$ cat src/rtl/load_store_unit_pkg.sv
// Shared definitions for the load/store unit: funct3 codes, FSM states and the
// request legality check applied at accept time.
package load_store_unit_pkg;

  localparam logic [2:0] F3_B  = 3'd0;
  localparam logic [2:0] F3_H  = 3'd1;
  localparam logic [2:0] F3_W  = 3'd2;
  localparam logic [2:0] F3_BU = 3'd4;
  localparam logic [2:0] F3_HU = 3'd5;

  typedef enum logic [1:0] {
    S_IDLE = 2'd0,
    S_RD   = 2'd1,
    S_WR   = 2'd2,
    S_RESP = 2'd3
  } lsu_state_e;

  // Returns 1 when the request must be rejected without touching memory.
  function automatic logic req_is_bad(input logic        we,
                                      input logic [2:0]  funct3,
                                      input logic [31:0] addr,
                                      input logic [31:0] mem_bytes);
    logic bad;
    bad = 1'b0;
    case (funct3)
      F3_B:    bad = 1'b0;
      F3_H:    bad = addr[0];
      F3_W:    bad = (addr[1:0] != 2'b00);
      F3_BU:   bad = we;
      F3_HU:   bad = we | addr[0];
      default: bad = 1'b1;
    endcase
    if (addr >= mem_bytes) bad = 1'b1;
    return bad;
  endfunction

endpackage

$ cat src/rtl/load_store_unit_if.sv
// Request/response and data-memory signals of the load/store unit.
// slave = the LSU itself; master = execute stage plus memory side.
interface load_store_unit_if;
  logic        req_valid;
  logic        req_ready;
  logic        req_we;
  logic [2:0]  req_funct3;
  logic [31:0] req_addr;
  logic [31:0] req_wdata;
  logic        resp_valid;
  logic [31:0] resp_rdata;
  logic        resp_err;
  logic        mem_read;
  logic        mem_write;
  logic [31:0] mem_addr;
  logic [31:0] mem_wdata;
  logic [31:0] mem_rdata;

  modport slave (
    input  req_valid, req_we, req_funct3, req_addr, req_wdata, mem_rdata,
    output req_ready, resp_valid, resp_rdata, resp_err,
           mem_read, mem_write, mem_addr, mem_wdata
  );

  modport master (
    output req_valid, req_we, req_funct3, req_addr, req_wdata, mem_rdata,
    input  req_ready, resp_valid, resp_rdata, resp_err,
           mem_read, mem_write, mem_addr, mem_wdata
  );
endinterface

$ cat src/rtl/lsu_lane_align.sv
// Big-endian lane logic shared by the load-extract and store-merge paths.
// Byte offset k lives in word bits [31-8k -: 8].
module lsu_lane_align
  import load_store_unit_pkg::*;
(
  input  logic [2:0]  funct3,
  input  logic [1:0]  offset,
  input  logic [31:0] word,
  input  logic [31:0] wdata,
  output logic [31:0] load_ext,
  output logic [31:0] merged
);

  logic [4:0]  byte_hi;
  logic [7:0]  byte_sel;
  logic [15:0] half_sel;

  assign byte_hi  = {~offset, 3'b111};
  assign byte_sel = word[byte_hi -: 8];
  assign half_sel = offset[1] ? word[15:0] : word[31:16];

  always_comb begin
    load_ext = 32'd0;
    case (funct3)
      F3_B:    load_ext = {{24{byte_sel[7]}}, byte_sel};
      F3_H:    load_ext = {{16{half_sel[15]}}, half_sel};
      F3_W:    load_ext = word;
      F3_BU:   load_ext = {24'd0, byte_sel};
      F3_HU:   load_ext = {16'd0, half_sel};
      default: load_ext = 32'd0;
    endcase
  end

  // Each lane independently decides whether it takes new store data.
  generate
    for (genvar gi = 0; gi < 4; gi++) begin : g_lane
      localparam logic [1:0] LANE = 2'(gi);
      logic       en;
      logic [7:0] nb;

      always_comb begin
        en = 1'b0;
        nb = wdata[7:0];
        case (funct3[1:0])
          2'd0: en = (offset == LANE);
          2'd1: begin
            en = (offset[1] == LANE[1]);
            nb = LANE[0] ? wdata[7:0] : wdata[15:8];
          end
          default: begin
            en = 1'b1;
            nb = wdata[31-8*gi -: 8];
          end
        endcase
      end

      assign merged[31-8*gi -: 8] = en ? nb : word[31-8*gi -: 8];
    end
  endgenerate

endmodule

$ cat src/rtl/load_store_unit.sv
// RV32I load/store unit in front of a big-endian byte-array data memory.
// Word-aligned accesses, read-modify-write for SB/SH, registered responses.
module load_store_unit
  import load_store_unit_pkg::*;
#(
  parameter int unsigned MEM_BYTES = 512
) (
  input  logic              CLK,
  input  logic              RST,
  load_store_unit_if.slave  bus
);

  lsu_state_e  state_reg;
  logic        ready_reg;
  logic        we_reg;
  logic [2:0]  funct3_reg;
  logic [31:0] addr_reg;
  logic [31:0] wdata_reg;
  logic [31:0] rbuf_reg;
  logic        resp_valid_reg;
  logic        resp_err_reg;
  logic [31:0] resp_rdata_reg;
  logic        mem_read_reg;
  logic        mem_write_reg;
  logic [31:0] mem_addr_reg;
  logic [31:0] mem_wdata_reg;

  logic        req_bad;
  logic [31:0] align_word;
  logic [31:0] load_ext;
  logic [31:0] merged;

  assign req_bad = req_is_bad(bus.req_we, bus.req_funct3, bus.req_addr, 32'(MEM_BYTES));

  // Extract and merge both complete on the edge that ends RD, so the live read
  // data is the word that lands in rbuf on that same edge.
  assign align_word = (state_reg == S_RD) ? bus.mem_rdata : rbuf_reg;

  lsu_lane_align u_align (
    .funct3   (funct3_reg),
    .offset   (addr_reg[1:0]),
    .word     (align_word),
    .wdata    (wdata_reg),
    .load_ext (load_ext),
    .merged   (merged)
  );

  always_ff @(posedge CLK) begin
    if (RST) begin
      state_reg      <= S_IDLE;
      ready_reg      <= 1'b1;
      we_reg         <= 1'b0;
      funct3_reg     <= 3'd0;
      addr_reg       <= 32'd0;
      wdata_reg      <= 32'd0;
      rbuf_reg       <= 32'd0;
      resp_valid_reg <= 1'b0;
      resp_err_reg   <= 1'b0;
      resp_rdata_reg <= 32'd0;
      mem_read_reg   <= 1'b0;
      mem_write_reg  <= 1'b0;
      mem_addr_reg   <= 32'd0;
      mem_wdata_reg  <= 32'd0;
    end else begin
      resp_valid_reg <= 1'b0;
      resp_err_reg   <= 1'b0;
      resp_rdata_reg <= 32'd0;
      mem_read_reg   <= 1'b0;
      mem_write_reg  <= 1'b0;
      case (state_reg)
        S_IDLE: begin
          if (bus.req_valid) begin
            we_reg     <= bus.req_we;
            funct3_reg <= bus.req_funct3;
            addr_reg   <= bus.req_addr;
            wdata_reg  <= bus.req_wdata;
            ready_reg  <= 1'b0;
            if (req_bad) begin
              state_reg      <= S_RESP;
              resp_valid_reg <= 1'b1;
              resp_err_reg   <= 1'b1;
            end else if (bus.req_we && bus.req_funct3 == F3_W) begin
              state_reg     <= S_WR;
              mem_write_reg <= 1'b1;
              mem_addr_reg  <= {bus.req_addr[31:2], 2'b00};
              mem_wdata_reg <= bus.req_wdata;
            end else begin
              state_reg    <= S_RD;
              mem_read_reg <= 1'b1;
              mem_addr_reg <= {bus.req_addr[31:2], 2'b00};
            end
          end
        end
        S_RD: begin
          rbuf_reg <= bus.mem_rdata;
          if (we_reg) begin
            state_reg     <= S_WR;
            mem_write_reg <= 1'b1;
            mem_addr_reg  <= {addr_reg[31:2], 2'b00};
            mem_wdata_reg <= merged;
          end else begin
            state_reg      <= S_RESP;
            resp_valid_reg <= 1'b1;
            resp_rdata_reg <= load_ext;
          end
        end
        S_WR: begin
          state_reg      <= S_RESP;
          resp_valid_reg <= 1'b1;
        end
        S_RESP: begin
          state_reg <= S_IDLE;
          ready_reg <= 1'b1;
        end
      endcase
    end
  end

  assign bus.req_ready  = ready_reg;
  assign bus.resp_valid = resp_valid_reg;
  assign bus.resp_err   = resp_err_reg;
  assign bus.resp_rdata = resp_rdata_reg;
  assign bus.mem_read   = mem_read_reg;
  // A write cycle that coincides with reset must not reach memory.
  assign bus.mem_write  = mem_write_reg & ~RST;
  assign bus.mem_addr   = mem_addr_reg;
  assign bus.mem_wdata  = mem_wdata_reg;

endmodule

$ cat src/flat_wrapper.sv
// flat-port wrapper written by rule: the top's interface ports become plain ports
module load_store_unit_flat import load_store_unit_pkg::*;
#(
  parameter int unsigned MEM_BYTES = 512
)
  (CLK, RST, bus_req_valid, bus_req_we, bus_req_funct3, bus_req_addr, bus_req_wdata, bus_mem_rdata, bus_req_ready, bus_resp_valid, bus_resp_rdata, bus_resp_err, bus_mem_read, bus_mem_write, bus_mem_addr, bus_mem_wdata);
  load_store_unit_if bus_i ();
  input  logic CLK;
  input  logic RST;
  input wire logic [$bits(bus_i.req_valid)-1:0] bus_req_valid;
  input wire logic [$bits(bus_i.req_we)-1:0] bus_req_we;
  input wire logic [$bits(bus_i.req_funct3)-1:0] bus_req_funct3;
  input wire logic [$bits(bus_i.req_addr)-1:0] bus_req_addr;
  input wire logic [$bits(bus_i.req_wdata)-1:0] bus_req_wdata;
  input wire logic [$bits(bus_i.mem_rdata)-1:0] bus_mem_rdata;
  output wire logic [$bits(bus_i.req_ready)-1:0] bus_req_ready;
  output wire logic [$bits(bus_i.resp_valid)-1:0] bus_resp_valid;
  output wire logic [$bits(bus_i.resp_rdata)-1:0] bus_resp_rdata;
  output wire logic [$bits(bus_i.resp_err)-1:0] bus_resp_err;
  output wire logic [$bits(bus_i.mem_read)-1:0] bus_mem_read;
  output wire logic [$bits(bus_i.mem_write)-1:0] bus_mem_write;
  output wire logic [$bits(bus_i.mem_addr)-1:0] bus_mem_addr;
  output wire logic [$bits(bus_i.mem_wdata)-1:0] bus_mem_wdata;
  assign bus_i.req_valid = bus_req_valid;
  assign bus_i.req_we = bus_req_we;
  assign bus_i.req_funct3 = bus_req_funct3;
  assign bus_i.req_addr = bus_req_addr;
  assign bus_i.req_wdata = bus_req_wdata;
  assign bus_i.mem_rdata = bus_mem_rdata;
  assign bus_req_ready = bus_i.req_ready;
  assign bus_resp_valid = bus_i.resp_valid;
  assign bus_resp_rdata = bus_i.resp_rdata;
  assign bus_resp_err = bus_i.resp_err;
  assign bus_mem_read = bus_i.mem_read;
  assign bus_mem_write = bus_i.mem_write;
  assign bus_mem_addr = bus_i.mem_addr;
  assign bus_mem_wdata = bus_i.mem_wdata;
  load_store_unit #(.MEM_BYTES(MEM_BYTES)) u_core (.CLK(CLK), .RST(RST), .bus(bus_i));
endmodule
$ cat config.mk
export PLATFORM = ihp-sg13g2
export DESIGN_NAME = load_store_unit_flat
export DESIGN_NICKNAME = d
export VERILOG_FILES = /design/src/rtl/load_store_unit_pkg.sv /design/src/rtl/load_store_unit_if.sv /design/src/rtl/lsu_lane_align.sv /design/src/rtl/load_store_unit.sv /design/src/flat_wrapper.sv
export SDC_FILE = /design/constraint.sdc
export NUM_CORES = 1
export LEC_CHECK = 0
export BUFFER_PORTS_ARGS = -buffer_cell sg13g2_buf_4
export CORE_MARGIN = 25
export CORE_UTILIZATION = 30
export CTS_CLUSTER_SIZE = 8
export DETAILED_ROUTE_END_ITERATION = 16
export PLACE_DENSITY = 0.49
export SLEW_MARGIN = 20
export SYNTH_ARGS = -nofsm -noshare
export SYNTH_HDL_FRONTEND = slang
export SYNTH_SLANG_ARGS = --single-unit
$ cat constraint.sdc
create_clock -name CLK -period 1.8 [get_ports CLK]
set_clock_uncertainty 0.2 [all_clocks]
set_input_delay 0.18 -clock CLK [delete_from_list [all_inputs] [get_ports CLK]]
set_output_delay 0.18 -clock CLK [all_outputs]
set_load 0.005 [all_outputs]
==> results.cfg, run 1 <==
[outcome]
status = completed

[die]
die-area_mm2 = 0.09144
core_area_mm2 = 0.06275
io_pins = 204
rows = 66
die_w_um = 302.4
fp.dieH_um = 302.4
initial_utilization_pct = 30.46
nWellTaps = 0

[route]
drtPass1Iterations = 4
drc = 0
drt-total-wl_mm = 50.64
wire_per_inst_um = 29.60
first_iter_violations = 415
viasPerCell = 5.319
ant_nets = 0
via_count = 9100

[placed_design]
place_ws_ns = 0.01058
dp_hpwl_mm = 41.73
place_congestion = 0.5238
port_buffers = 201

[global_routing]
grt_max_degree = 9
grt_pass1_vias = 9888
antenna_found_initial = 0
grt_pass1_wl_mm = 74.26
grtUsageTotal_pct = 7.214
overflow = 0

[clock_tree]
clk_pin_slew_ns = 0.03
cts_made_buffers = 31
cts_sinks = 201
cts-root-buf = buf_8
h-tree-depth = 2
clock_path_buffers = 3
worstSkewPairLatency_ns = 0.30
cts_tree = built

[worst_hold_path]
hp-class = input pin to flop
whs_path_depth = 3

[power]
p_total_w = 0.01172
p_clk_share_pct = 33.2
switching_share_pct = 18.72
power.net_switching_w = 0.002195
intPower_w = 0.009526
pwr-share-seq_pct = 54.5
ir_drop_mv = 7.791
p_leak_nw = 2419
comb_power_share_pct = 12.3
powerDensity_mw_per_mm2 = 437.0

[critical_path]
worst_path_largest_cell_delay_ns = 0.36
end_kind = flop
ff2ff_path_depth = 9
cp_cell_sequence = dlygate4sd3_1 > buf_4 > nor4_2 > nand3_1 > nor4_2 > a22oi_1 > buf_4 > buf_8 > mux2_1
cp.depth = 9
cp.buffers_inverters = 4
cp.arrival_ns = 1.68
cp_max_fo = 8
cp_top_family = buffers and inverters
critical_path_class = input pin to flop
crit_required_ns = 1.78
cp_slowest_cell = dlygate4sd3_1
start_kind = input pin

[sta]
relSlewSlack_pct = 85.46
tightest_slew_ns = 0.3645
fin_ws_ns = 0.1058
hold_viol_final = 0
setup_violations = 0
fin_crit_sh_pct = 94.12
fmax_ghz = 0.5902
drv_fanout = 0
fin_tns_setup_ns = 0
rsz0062_at_grt = no
maxSlewViolCount = 0
period_needed_ns = 1.694

[final_layout]
drive_above_1_share_pct = 16.72
finish.utilization_pct = 42.75
area_growth_pct = 40.38
nets = 1812
register_area_mm2 = 0.009849
multi_input_area_mm2 = 0.008305
num-fill-cells = 3846
diodes = 0

[yosys]
ys_types = 28
synth.avg_cell_area_um2 = 16.93
synth_cells = 1129
synthesis.area_mm2 = 0.01911
post-synth-top-area-cell = dfrbpq_1
yosysSeqAreaShare_pct = 51.53
ys_seq_elements = 201
synth_top_area_share_pct = 51.53
yosys-top-cells-area = dfrbpq_1, mux2_1, nand2_1, a21oi_1, nor2b_1
yosys_warnings = 1

[flow_run]
drv_cap = 0
==> final cells by class <==
| type | instances | share of cell area [%] |
|---|---|---|
| multi-input combinational | 811 | 30.95 |
| clock buffer | 34 | 5.343 |
| inverter | 16 | 0.3246 |
| clock inverter | 1 | 0.02029 |
| timing repair buffer | 445 | 21.16 |
| sequential | 201 | 36.71 |
| tie | 203 | 5.492 |
==> worst paths after layout <==
| check | start | to | slack [ns] |
|---|---|---|---|
| min reg2reg | u_core.addr_reg[23] | u_core.addr_reg[23] | 0.09 |
| max | bus_req_addr[30] | u_core.bus.mem_addr[13] | 0.11 |
| min | bus_mem_rdata[13] | u_core.rbuf_reg[13] | 0.02 |
| max reg2reg | u_core.state_reg[0] | u_core.bus.mem_wdata[29] | 0.12 |
==> power by group through the flow <==
stage / registers, W / clock network (W) / logic [W]
2_1_floorplan: 0.00641 / 0 / 0.000781
3_3_place_gp: 0.00644 / 0 / 0.00131
3_5_place_dp: 0.00645 / 0 / 0.00131
4_1_cts: 0.00639 / 0.00396 / 0.00144
5_1_grt: 0.00641 / 0.00413 / 0.00160
6_report: 0.00639 / 0.00389 / 0.00144
==> cells in the mapped netlist <==
cell type  count
nand2_1      251
dfrbpq_1     201
a21oi_1      169
mux2_1       125
nor2b_1       76
buf_1         63
o21ai_1       41
and2_1        36
buf_2         31
nor2_1        25
inv_1         16
a22oi_1       14
nor3_1        14
nor4_1        10
or2_1         10
a21o_1         9
a221oi_1       8
nand3b_1       8
nand2b_1       4
nor4_2         4
buf_16         3
and3_1         2
buf_4          2
mux4_1         2
nand4_1        2
nand3_1        1
tiehi          1
tielo          1
==> metrics by stage <==
stage / cells / cell area (µm²) / hold WS (ns)
3_5_place_dp: 1590 / 23940 / 0.08554
3_3_place_gp: 1589 / 23930 / 0.08153
4_1_cts: 1710 / 26770 / 0.002014
6_report: 1711 / 26830 / 0.02282
5_1_grt: 1711 / 26830 / 0.001808
2_1_floorplan: 1330 / 20570 / 0.07731
==> cell families after synthesis <==
kind of cell	share of synthesized area, %
and+or+nand+nor	18.98
buffers and inverters	5.184
AOI/OAI and AO/OA	11.97
other	0.07595
muxes	12.27
DFF	51.53
==> metal layers <==
layer | vias to the layer above | GRT usage (%) | routed length [µm]
Metal5 | - | 0 | 0
Metal4 | 0 | 0.02835 | 832
Metal3 | 109 | 12.02 | 23260
Metal2 | 4067 | 17.32 | 26560
Metal1 | 4924 | - | -
==> placed cells by master (no fill, tap or decap), types with 2 or more instances in the layout <==
cell,count
nand2_1,250
buf_4,209
tiehi,201
dfrbpq_1,200
a21oi_1,168
mux2_1,125
buf_1,120
dlygate4sd3_1,85
nor2b_1,75
o21ai_1,41
and2_1,36
buf_16,29
nor2_1,24
buf_2,24
inv_1,17
a22oi_1,14
nor3_1,13
buf_8,12
or2_1,10
a21o_1,9
a221oi_1,8
nand3b_1,8
nor4_1,8
nor4_2,6
nand2b_1,4
nand4_1,2
and3_1,2
mux4_1,2
tielo,2
==> worst register-to-register path, stage by stage, from the launching register on <==
cell and delay (ns):
dfrbpq_2 0.22, nand2b_1 0.11, buf_8 0.11, buf_2 0.14, buf_8 0.11, buf_2 0.13
buf_2 0.12, a21oi_1 0.13, a21oi_1 0.16, mux2_1 0.14
==> repair_timing <==
item                                    CTS  global route
hold endpoints to repair                138             0
endpoints found under the setup margin    0            66
resized for setup                         0            11
setup buffers                             0             1
hold buffers                             85             0
(Power assumes the default switching activity.)
==> inputs of run 2 (changes only) <==
==> constraint.sdc (replaced) <==
create_clock -name CLK -period 2.19 [get_ports CLK]
set_clock_uncertainty 0.2 [all_clocks]
set_input_delay 0.219 -clock CLK [delete_from_list [all_inputs] [get_ports CLK]]
set_output_delay 0.219 -clock CLK [all_outputs]
set_load 0.005 [all_outputs]
==> results.cfg, run 2 (synthesized netlist as in run 1, its figures left out) <==
[sta]
hold_viol_final = 0
tightest_slew_ns = 0.4748
period_needed_ns = 2.014
hold_ws_ns = 0.01780
maxSlewViolCount = 0
relSlewSlack_pct = 81.06
fin_tns_setup_ns = 0
fin_ws_ns = 0.1760
rsz0062_at_grt = no
fmax_ghz = 0.4965
setup_violations = 0
drv_fanout = 0
fin_crit_sh_pct = 91.96

[route]
dr_wl_metal3_mm = 22.89
first_iter_violations = 467
drt-total-wl_mm = 50.69
drc = 0
ant_nets = 0
wl_metal4_mm = 1.297
wl_metal2_mm = 26.49
drtPass1Iterations = 4
via_count = 8982
wire_per_inst_um = 30.46
viasPerCell = 5.398

[global_routing]
grt_max_degree = 9
grt_pass1_wl_mm = 73.98
antenna_found_initial = 0
overflow = 0
grt_pass1_vias = 9676
grtUsageTotal_pct = 7.208

[placed_design]
placed_cell_area_mm2 = 0.02354
place_congestion = 0.5235
dp_hpwl_mm = 41.31
place_ws_ns = 0.2321
port_buffers = 201

[die]
nWellTaps = 0
rows = 66
initial_utilization_pct = 30.46
die_w_um = 302.4
core_area_mm2 = 0.06275
io_pins = 204
die-area_mm2 = 0.09144
fp.dieH_um = 302.4

[clock_tree]
clock_path_buffers = 3
h-tree-depth = 2
worstSkewPairLatency_ns = 0.31
cts_made_buffers = 31
cts_tree = built
cts_setup_buffers = 0
clk_pin_slew_ns = 0.03
cts_sinks = 201
cts-root-buf = buf_8

[final_layout]
nets = 1765
final_common_cell = nand2_1
layout_common_cells = nand2_1, buf_4, dfrbpq_1, tiehi, a21oi_1
num-fill-cells = 3849
area_growth_pct = 37.12
diodes = 0
drive_above_1_share_pct = 15.38
finish.instance_area_mm2 = 0.02621
finish.utilization_pct = 41.76

[power]
ir_drop_mv = 6.462
powerDensity_mw_per_mm2 = 365.9
p_leak_nw = 2451

[critical_path]
cp.buffers_inverters = 3
cp_slowest_cell = dlygate4sd3_1
cp_max_fo = 8
crit_required_ns = 2.18
end_kind = flop
worst_path_largest_cell_delay_ns = 0.36
start_kind = input pin
reg2reg_from = u_core.state_reg[0]
cp.arrival_ns = 2.00
critical_path_class = input pin to flop
crit_path_end = u_core.bus.mem_addr[21]
crit_start = bus_req_addr[28]
rr_endpoint = u_core.bus.mem_wdata[5]
cp_cell_sequence = dlygate4sd3_1 > buf_4 > nor4_1 > nand3_1 > nor4_2 > a22oi_1 > buf_2 > mux2_1
r2r_slack_ns = 0.36
ff2ff_path_depth = 8
cp.depth = 8
cp_top_family = simple AND/OR/NAND/NOR gates

[outcome]
status = completed

[worst_hold_path]
hp-class = input pin to flop

[flow_run]
drv_cap = 0
==> run 2: metal layers <==
metal	up-vias	track usage [%]	share of wire, %
Metal5	-	0	0
Metal4	0	0.01890	2.6
Metal2	4023	17.60	52
Metal3	127	11.79	45
Metal1	4832	-	-
==> run 2: worst min path at each step <==
stage,cells past startpoint,slack (ns),end,from
floorplan,2,0.08,u_core.wdata_reg[24],u_core.wdata_reg[24]
global route,3,0.008,u_core.rbuf_reg[5],bus_mem_rdata[5]
finish,3,0.02,u_core.rbuf_reg[5],bus_mem_rdata[5]
detailed placement,2,0.09,u_core.wdata_reg[29],u_core.wdata_reg[29]
global placement,2,0.09,u_core.addr_reg[11],u_core.addr_reg[11]
CTS,3,0.004,u_core.rbuf_reg[8],bus_mem_rdata[8]
==> run 2: power breakdown <==
| group | switching [W] | internal (W) | total, W |
|---|---|---|---|
| clock | 0.00113 | 0.00208 | 0.00322 |
| combinational | 0.000606 | 0.000511 | 0.00112 |
| sequential | 0.0000669 | 0.00519 | 0.00526 |
| total | 0.00181 | 0.00778 | 0.00959 |
==> run 2: cell type report <==
| cell class | instances | area [µm²] | area share (%) |
|---|---|---|---|
| sequential | 201 | 9847 | 37.58 |
| clock inverter | 1 | 5.443 | 0.02077 |
| timing repair buffer | 398 | 5100 | 19.46 |
| tie | 203 | 1473 | 5.622 |
| multi-input combinational | 811 | 8259 | 31.52 |
| inverter | 16 | 87.09 | 0.3323 |
| clock buffer | 34 | 1433 | 5.470 |
==> run 2: through the flow <==
stage / instances / power, W
2_1_floorplan: 1330 / 0.005906
3_5_place_dp: 1554 / 0.006338
4_1_cts: 1664 / 0.009659
5_1_grt: 1664 / 0.009926
3_3_place_gp: 1554 / 0.006335
6_report: 1664 / 0.009588
==> run 2: worst min-delay path, stage by stage <==
cell and delay, ns:
buf_4 0.06, mux2_1 0.13, and2_1 0.08
==> run 2: repair_timing <==
| action | CTS | global route |
|---|---|---|
| gates resized for setup | 0 | 0 |
| hold buffers | 75 | 0 |
| hold endpoints to repair | 107 | 0 |
==> inputs of run 3 (changes only) <==
--- a/config.mk
+++ b/config.mk
@@ -5,6 +5,7 @@
 export SDC_FILE = /design/constraint.sdc
 export NUM_CORES = 1
 export LEC_CHECK = 0
+export ABC_AREA = 1
 export BUFFER_PORTS_ARGS = -buffer_cell sg13g2_buf_4
 export CORE_MARGIN = 25
 export CORE_UTILIZATION = 30
==> results.cfg, run 3 <==
[sta]
relSlewSlack_pct = 85.53
fin_tns_setup_ns = 0
hold_viol_final = 0
hold_ws_ns = 0.02605
rsz0062_at_grt = no
drv_fanout = 0
period_needed_ns = 1.960
tightest_slew_ns = 0.3628
fin_crit_sh_pct = 89.50
setup_violations = 0
fmax_ghz = 0.5102
maxSlewViolCount = 0

[route]
viasPerCell = 5.113
first_iter_violations = 475
drc = 0
ant_nets = 0
via_count = 9740
drtPass1Iterations = 4
drt-total-wl_mm = 49.46
wire_per_inst_um = 25.96

[critical_path]
critical_path_class = input pin to flop
cp_max_fo = 8
cp_slowest_cell = dlygate4sd3_1
start_kind = input pin
cpMostUsedCell = nor2_1
cp.buffers_inverters = 5
cp.arrival_ns = 1.94
crit_required_ns = 2.17
cp_top_family = buffers and inverters
end_kind = flop
cp_cell_sequence = dlygate4sd3_1 > buf_4 > nor2_1 > nor2b_1 > nand2_1 > nor2_1 > nand2_1 > nand2_2 > buf_2 > buf_8 > buf_1 > a21oi_1 > nor2_1
worst_path_largest_cell_delay_ns = 0.39
r2r_slack_ns = 0.32

[clock_tree]
cts-root-buf = buf_8
h-tree-depth = 2
clock_path_buffers = 3
worstSkewPairLatency_ns = 0.30
cts_tree = built
cts_sinks = 201
clk_pin_slew_ns = 0.03
cts_made_buffers = 31

[yosys]
ys_seq_elements = 201
synth_cells = 1350
synthesis.area_mm2 = 0.01943
ys.flop_type = dfrbpq_1
post-synth-top-area-cell = dfrbpq_1
synth_common_cells = nand2_1, dfrbpq_1, nor2_1
yosysSeqAreaShare_pct = 50.67
ys_types = 30
yosysMostFrequentCell = nand2_1
yosys_warnings = 1
synth_top_area_share_pct = 50.67
yosys-top-cells-area = dfrbpq_1, nand2_1, a21oi_1, nor2_1, o21ai_1
synth.avg_cell_area_um2 = 14.40

[final_layout]
area_growth_pct = 36.36
layout_common_cells = nand2_1, buf_4, nor2_1, dfrbpq_1, tiehi
finish.utilization_pct = 41.83
diodes = 0
final_common_cell = nand2_1
nets = 2006
stdcell_count = 1905
drive_above_1_share_pct = 14.96
finish.instance_area_mm2 = 0.02650

[global_routing]
antenna_found_initial = 0
grt_pass1_wl_mm = 73.84
grt_max_degree = 9
overflow = 0
grtUsageTotal_pct = 6.916
grt_pass1_vias = 10460

[worst_hold_path]
hp-class = input pin to flop

[placed_design]
place_congestion = 0.5445
dp_hpwl_mm = 41.36
placed_cell_area_mm2 = 0.02390
port_buffers = 201
dp_cells = 1799

[flow_run]
drv_cap = 0

[power]
ir_drop_mv = 18.84
powerDensity_mw_per_mm2 = 437.6
p_leak_nw = 2438

[outcome]
status = completed

[die]
fp.dieH_um = 304.5
die_w_um = 304.5
initial_utilization_pct = 30.68
io_pins = 204
core_area_mm2 = 0.06335
rows = 66
die-area_mm2 = 0.09273
nWellTaps = 0
[run 3: cell types whose count changed in the layout (fill, tap and decap cells not counted), sizes merged, moves of 16 or more]
cell,previous run,this run
a21oi,169,188
and2,36,3
buf,357,380
inv,17,123
mux2,125,3
nand2,251,235
nand3,1,57
nor2,25,207
nor2b,76,42
o21ai,41,121
[run 3: repair_timing]
item,in CTS,in global routing
hold buffers,71,0
gates resized for setup,0,1
setup endpoints to repair,0,8
setup buffers,0,0
hold endpoints to repair,96,0
[run 3: per-layer routing]
metal / up-vias / wire, µm / global-route usage (%)
Metal1: 5408 / - / -
Metal5: - / 0 / 0
Metal2: 4210 / 25400 / 16.16
Metal3: 122 / 23270 / 11.89
Metal4: 0 / 794 / 0
[run 3: layout make-up]
| class | count | area [µm²] |
|---|---|---|
| inverters | 122 | 689.5 |
| repair buffers | 417 | 5204 |
| flip-flops and latches | 201 | 9847 |
| fillers | 4059 | 36850 |
| clock inverters | 1 | 5.443 |
| clock buffers | 34 | 1433 |
| tie cells | 203 | 1473 |
| multi-input cells | 927 | 7849 |
[run 3: worst register-to-register path, delay by kind of cell, from the launching register on]
family | cells | stage delay, ns
buffers and inverters | 3 | 0.44
DFF | 1 | 0.23
and+or+nand+nor | 6 | 0.89
[run 3: metrics by stage]
stage                     total power [W]  setup slack, ns
after global placement           0.008357           0.3040
after floorplan                  0.007444           0.8586
final                             0.01160           0.2299
after detailed placement         0.008377           0.2252
after global routing              0.01220         0.007367
after CTS                         0.01170           0.1311
[run 3: final timing paths]
path / start / endpoint / cells past startpoint
max: bus_req_addr[11] / u_core.bus.mem_addr[17] / 13
min: bus_mem_rdata[15] / u_core.rbuf_reg[15] / 5
max reg2reg: u_core.state_reg[0] / u_core.bus.mem_addr[6] / 9
min reg2reg: u_core.wdata_reg[30] / u_core.wdata_reg[30] / 2
[run 3: logic make-up (layout without fill, tap and decap cells)]
group	count (synthesis)	in the layout	synth area share (%)
buffers and inverters	220	574	8.888
AND/OR/NAND/NOR	594	594	24.11
AO/OA/AOI/OAI	330	330	15.98
flip-flops	201	201	50.67
other	2	203	0.07469
multiplexers	3	3	0.2801
[run 3: power breakdown]
| group | total, W | internal [W] | switching, W |
|---|---|---|---|
| clock | 0.00320 | 0.00208 | 0.00112 |
| sequential | 0.00584 | 0.00568 | 0.000158 |
| combinational | 0.00256 | 0.000999 | 0.00156 |
